`config.mk`:
```
export PLATFORM = ihp-sg13g2
export DESIGN_NAME = sorted_list_reader
export DESIGN_NICKNAME = d
export VERILOG_FILES = /design/src/rtl/sorted_list_reader.sv
export SDC_FILE = /design/constraint.sdc
export NUM_CORES = 1
export LEC_CHECK = 0
export BUFFER_PORTS_ARGS = -buffer_cell sg13g2_buf_2
export CAP_MARGIN = 0
export CORE_UTILIZATION = 60
export DETAILED_ROUTE_END_ITERATION = 12
export HOLD_SLACK_MARGIN = 0.06
export PLACE_DENSITY = 0.84
export SLEW_MARGIN = 0
export SYNTH_ARGS = -nofsm -noshare
export SYNTH_HDL_FRONTEND = slang
export SYNTH_SLANG_ARGS = --single-unit
```
`constraint.sdc`:
```
create_clock -name clk -period 3.4 [get_ports clk]
set_input_delay 0.17 -clock clk [delete_from_list [all_inputs] [get_ports clk]]
set_output_delay 0.17 -clock clk [all_outputs]
set_load 0.005 [all_outputs]
```
`src/rtl/sorted_list_reader.sv`:
```
// Snapshots a 16-slot sorted list on start and streams the records, rank 1 first,
// over a valid/ready handshake, optionally skipping all-zero slots.
module sorted_list_reader #(
  parameter int NUM_ENTRIES = 16,
  parameter bit SKIP_EMPTY  = 1'b1
) (
  input  logic        clk,
  input  logic        rst,
  input  logic        en,
  input  logic        start,
  input  logic [31:0] sorted_data1,
  input  logic [31:0] sorted_data2,
  input  logic [31:0] sorted_data3,
  input  logic [31:0] sorted_data4,
  input  logic [31:0] sorted_data5,
  input  logic [31:0] sorted_data6,
  input  logic [31:0] sorted_data7,
  input  logic [31:0] sorted_data8,
  input  logic [31:0] sorted_data9,
  input  logic [31:0] sorted_data10,
  input  logic [31:0] sorted_data11,
  input  logic [31:0] sorted_data12,
  input  logic [31:0] sorted_data13,
  input  logic [31:0] sorted_data14,
  input  logic [31:0] sorted_data15,
  input  logic [31:0] sorted_data16,
  output logic [31:0] out_data,
  output logic        out_valid,
  input  logic        out_ready,
  output logic        out_last,
  output logic        busy,
  output logic        done,
  output logic [4:0]  sent_count
);

  localparam int IDX_W = $clog2(NUM_ENTRIES);

  typedef enum logic [1:0] {IDLE, SEND, DONE} state_t;

  state_t                 state_q, state_d;
  logic [NUM_ENTRIES-1:0] mask_q, mask_d;
  logic [4:0]             sent_count_q, sent_count_d;
  logic [31:0]            snap_q [NUM_ENTRIES];
  logic [31:0]            snap_d [NUM_ENTRIES];
  logic [31:0]            slot_in [NUM_ENTRIES];

  logic [IDX_W-1:0]       low_idx;
  logic [NUM_ENTRIES-1:0] mask_rest;
  logic                   xfer;

  always_comb begin
    slot_in[0]  = sorted_data1;
    slot_in[1]  = sorted_data2;
    slot_in[2]  = sorted_data3;
    slot_in[3]  = sorted_data4;
    slot_in[4]  = sorted_data5;
    slot_in[5]  = sorted_data6;
    slot_in[6]  = sorted_data7;
    slot_in[7]  = sorted_data8;
    slot_in[8]  = sorted_data9;
    slot_in[9]  = sorted_data10;
    slot_in[10] = sorted_data11;
    slot_in[11] = sorted_data12;
    slot_in[12] = sorted_data13;
    slot_in[13] = sorted_data14;
    slot_in[14] = sorted_data15;
    slot_in[15] = sorted_data16;
  end

  // Scanning downwards leaves the lowest set index as the final winner.
  always_comb begin
    low_idx = '0;
    for (int i = NUM_ENTRIES - 1; i >= 0; i--) begin
      if (mask_q[i]) low_idx = IDX_W'(i);
    end
  end

  // Mask with its lowest set bit removed; zero means the current record is the last.
  assign mask_rest = mask_q & (mask_q - NUM_ENTRIES'(1));

  assign out_valid  = (state_q == SEND) & (|mask_q) & en;
  assign out_data   = out_valid ? snap_q[low_idx] : 32'h0;
  assign out_last   = out_valid & (mask_rest == '0);
  assign busy       = (state_q != IDLE);
  assign done       = (state_q == DONE);
  assign sent_count = sent_count_q;
  assign xfer       = out_valid & out_ready;

  always_comb begin
    // NOTE: every signal gets a hold default first so no path leaves it unassigned,
    // which would otherwise infer a latch.
    state_d      = state_q;
    mask_d       = mask_q;
    sent_count_d = sent_count_q;
    snap_d       = snap_q;
    if (en) begin
      case (state_q)
        IDLE: begin
          if (start) begin
            snap_d = slot_in;
            for (int i = 0; i < NUM_ENTRIES; i++) begin
              mask_d[i] = SKIP_EMPTY ? (slot_in[i] != 32'h0) : 1'b1;
            end
            sent_count_d = 5'd0;
            state_d      = SEND;
          end
        end
        SEND: begin
          if (mask_q == '0) begin
            state_d = DONE;
          end else if (xfer) begin
            mask_d       = mask_rest;
            sent_count_d = sent_count_q + 5'd1;
          end
        end
        DONE:    state_d = IDLE;
        default: state_d = IDLE;
      endcase
    end
  end

  // NOTE: state registers use non-blocking assignments so every flop samples the
  // pre-edge value of its neighbours; blocking here would create ordering races.
  always_ff @(posedge clk) begin
    if (rst) begin
      state_q      <= IDLE;
      mask_q       <= '0;
      sent_count_q <= 5'd0;
    end else begin
      state_q      <= state_d;
      mask_q       <= mask_d;
      sent_count_q <= sent_count_d;
    end
  end

  // NOTE: the snapshot is deliberately left out of reset; the cleared mask already
  // hides its contents, and leaving memories unreset keeps them as plain storage.
  always_ff @(posedge clk) begin
    snap_q <= snap_d;
  end

endmodule
```
==> flow_metrics.py <==
metrics = {
    "outcome": {
        "status": "finished with violations",
        "violations": "fanout limit",
    },
    "detailed_routing": {
        "via_per_inst": 7.45,
        "drt-initial-drc-count": 3630,
        "ant_nets": 0,
        "top_layer_used": "Metal5",
        "wl_metal4_um": 36300,
        "avgRoutedWirePerCell_um": 51.6,
        "drc": 0,
        "postRouteWirelength_um": 186000,
        "wl_metal3_um": 64500,
        "via_count": 26900,
        "metal2_length_um": 84700,
        "drt_first_pass_iters": 5,
    },
    "power": {
        "pwr-share-clk": 0.299,
        "total_power_mw": 21.3,
        "seq_power_share": 0.511,
        "power.density_cell_area_nw_per_um2": 311,
        "switchingPower_mw": 4.87,
        "max-vdd-ir-drop_mv": 5.34,
        "p_int_mw": 16.5,
        "leakage_nw": 1410,
        "combPwrFrac": 0.190,
        "switching_share": 0.228,
    },
    "cts": {
        "ctsResizeCount": 0,
        "postCtsSetupBuffers": 0,
        "clk_path_buf_depth": 3,
        "root_buffer": "buf_16",
        "clk_latency_ps": 330,
        "htree_levels": 4,
        "numCtsBuffers": 84,
        "cts.reportedPaths.clkPinSlew_ps": 30,
        "clock_sinks": 535,
        "cts_tree": "built",
        "cts_hold_buf": 503,
    },
    "sta": {
        "drv_fanout": 1,
        "fmax_mhz": 314,
        "setup_tns_ps": 0,
        "rsz0062_at_grt": "false",
        "slew_headroom": 0.700,
        "post-route-min-period_ps": 3180,
        "worstMarginPinSlew_ps": 753,
        "fin_worst_skew_ps": 10.3,
        "setup_viol": 0,
        "period_share": 0.936,
        "final-max-slew-violation-count": 0,
        "finalHoldViolCount": 0,
        "worst_slack_ps": 218,
        "holdWs_ps": 101,
    },
    "floorplan": {
        "taps": 0,
        "die_area_sq_um": 100000,
        "die_h_um": 317,
        "die_w_um": 317,
        "rows": 74,
        "initial_core_util": 0.606,
        "io_pins": 558,
        "core_area_sq_um": 78700,
    },
    "yosys": {
        "synthCells": 1901,
        "synth.most_common_cell": "mux2_1",
        "ys_warn_count": 1,
        "synth_common_cells": "642 x mux2_1, 535 x dfrbpq_1, 132 x nor4_1",
        "ys_seq_elements": 535,
        "yosys.cell_types.count": 33,
        "syn_area_sq_um": 47700,
        "synth_area_leaders": "dfrbpq_1 55%, mux2_1 24%, mux4_1 5.9%",
        "synth_area_per_cell_sq_um": 25.1,
        "synth_top_area_frac": 0.550,
        "yosysTopAreaCell": "dfrbpq_1",
        "seq_area_frac_synth": 0.550,
        "synth_top_flop_cell": "dfrbpq_1",
    },
    "layout": {
        "final_area_sq_um": 68600,
        "finalNetCount": 4118,
        "areaGrowthSynthToFinish_pct": 44.0,
        "utilization": 0.872,
        "final_cell_count_no_fill": 3614,
        "drive_above_1_share": 0.186,
    },
    "placed_design": {
        "dp_cells": 3010,
        "pre_cts_ws_ps": 697,
        "placed_cell_area_sq_um": 56000,
        "place_hpwl_um": 114000,
        "gp_congestion": 0.623,
        "numPortBuffers": 557,
    },
    "critical_path": {
        "worst-setup-path-type": "flop to primary output",
        "required_ps": 3230,
        "start_kind": "flop",
        "cp.arrival_ps": 3010,
        "cp_max_fo": 8,
        "worstPathCellList": "nor4_2, nand2b_1, a21oi_1, buf_4, buf_1, buf_1, mux2_1, mux4_1, nand2_1, nand2_1, buf_2",
        "critPathSlowestCell": "a21oi_1",
        "endpoint_kind": "primary output",
        "slowest_delay_ps": 430,
    },
    "worst_hold_path": {
        "hold_class": "primary input to flop",
    },
    "grt": {
        "grt_max_degree": 17,
        "grtUsageTotal": 0.234,
        "grt_pass1_vias": 25400,
        "grt_pass1_wl_um": 251000,
        "grt-ovfl-total": 0,
        "antenna_found_initial": 1,
    },
    "run": {
        "cap_viol_max_count": 0,
    },
}
[critical path, delay by kind of cell, from the launching register on]
| family | cells | cell delay (ps) |
|---|---|---|
| muxes | 2 | 530 |
| DFF | 1 | 240 |
| and+or+nand+nor | 4 | 490 |
| buffers and inverters | 4 | 1000 |
| AOI/OAI and AO/OA | 1 | 430 |
[layout make-up]
class	instances	area (sq um)
Tie cell	535	3880
Fill cell	1971	10100
Antenna cell	1	5.44
Timing Repair Buffer	1235	14600
Inverter	8	43.5
Sequential cell	535	26200
Multi-Input combinational cell	1202	19500
Clock buffer	97	4400
Clock inverter	1	5.44
[placed cells by master, fill, tap and decap left out, types with 22 or more instances in the layout]
cell type / netlist / final
a21o_1: 22 / 22
a21oi_1: 29 / 29
a221oi_1: 23 / 23
a22oi_1: 56 / 56
buf_1: 25 / 163
buf_16: 1 / 97
buf_2: 80 / 563
dfrbpq_1: 535 / 535
dlygate4sd3_1: 0 / 505
mux2_1: 642 / 642
mux4_1: 74 / 74
nand2_1: 26 / 26
nand4_1: 23 / 23
nor2_1: 42 / 42
nor4_1: 132 / 132
o21ai_1: 54 / 54
tiehi: 1 / 535
[logic make-up after synthesis]
group                     share of synthesized area
AOI/OAI and AO/OA                            0.0417
xor gates and xnor gates                   0.000609
buffers and inverters                        0.0413
DFF                                           0.550
muxes                                         0.304
other                                      0.000152
and+or+nand+nor                              0.0628
[final timing paths]
check	end	start	slack [ps]	cells past startpoint
worst min register to register	snap_q[25]$_DFFE_PP_	snap_q[25]$_DFFE_PP_	320	1
worst min-delay path	snap_q[128]$_DFFE_PP_	sorted_data12[0]	100	2
worst max-delay path	out_data[4]	mask_q[9]$_SDFFE_PP0P_	220	11
worst max register to register	snap_q[83]$_DFFE_PP_	state_q[0]$_SDFFE_PP0P_	1340	7
[power groups by stage]
stage | logic (mW) | clock network, mW | registers, mW
after floorplan | 2.45 | 0 | 10.4
after global placement | 3.28 | 0 | 10.8
after detailed placement | 3.35 | 0 | 10.8
after CTS | 3.75 | 6.09 | 10.8
after global routing | 4.19 | 6.50 | 11.0
final | 4.06 | 6.37 | 10.9
[state kept, by name, indices dropped and copies added, names as in the netlist]
signal and flops:
snap_q 512, mask_q 16, sent_count 5, state_q 2
[metal layers]
metal   up-vias  global-route usage
Metal5        -             0.00132
Metal3     2967               0.284
Metal1    10600                   -
Metal2    13200               0.589
Metal4      116               0.108
(Power assumes the default switching activity.)
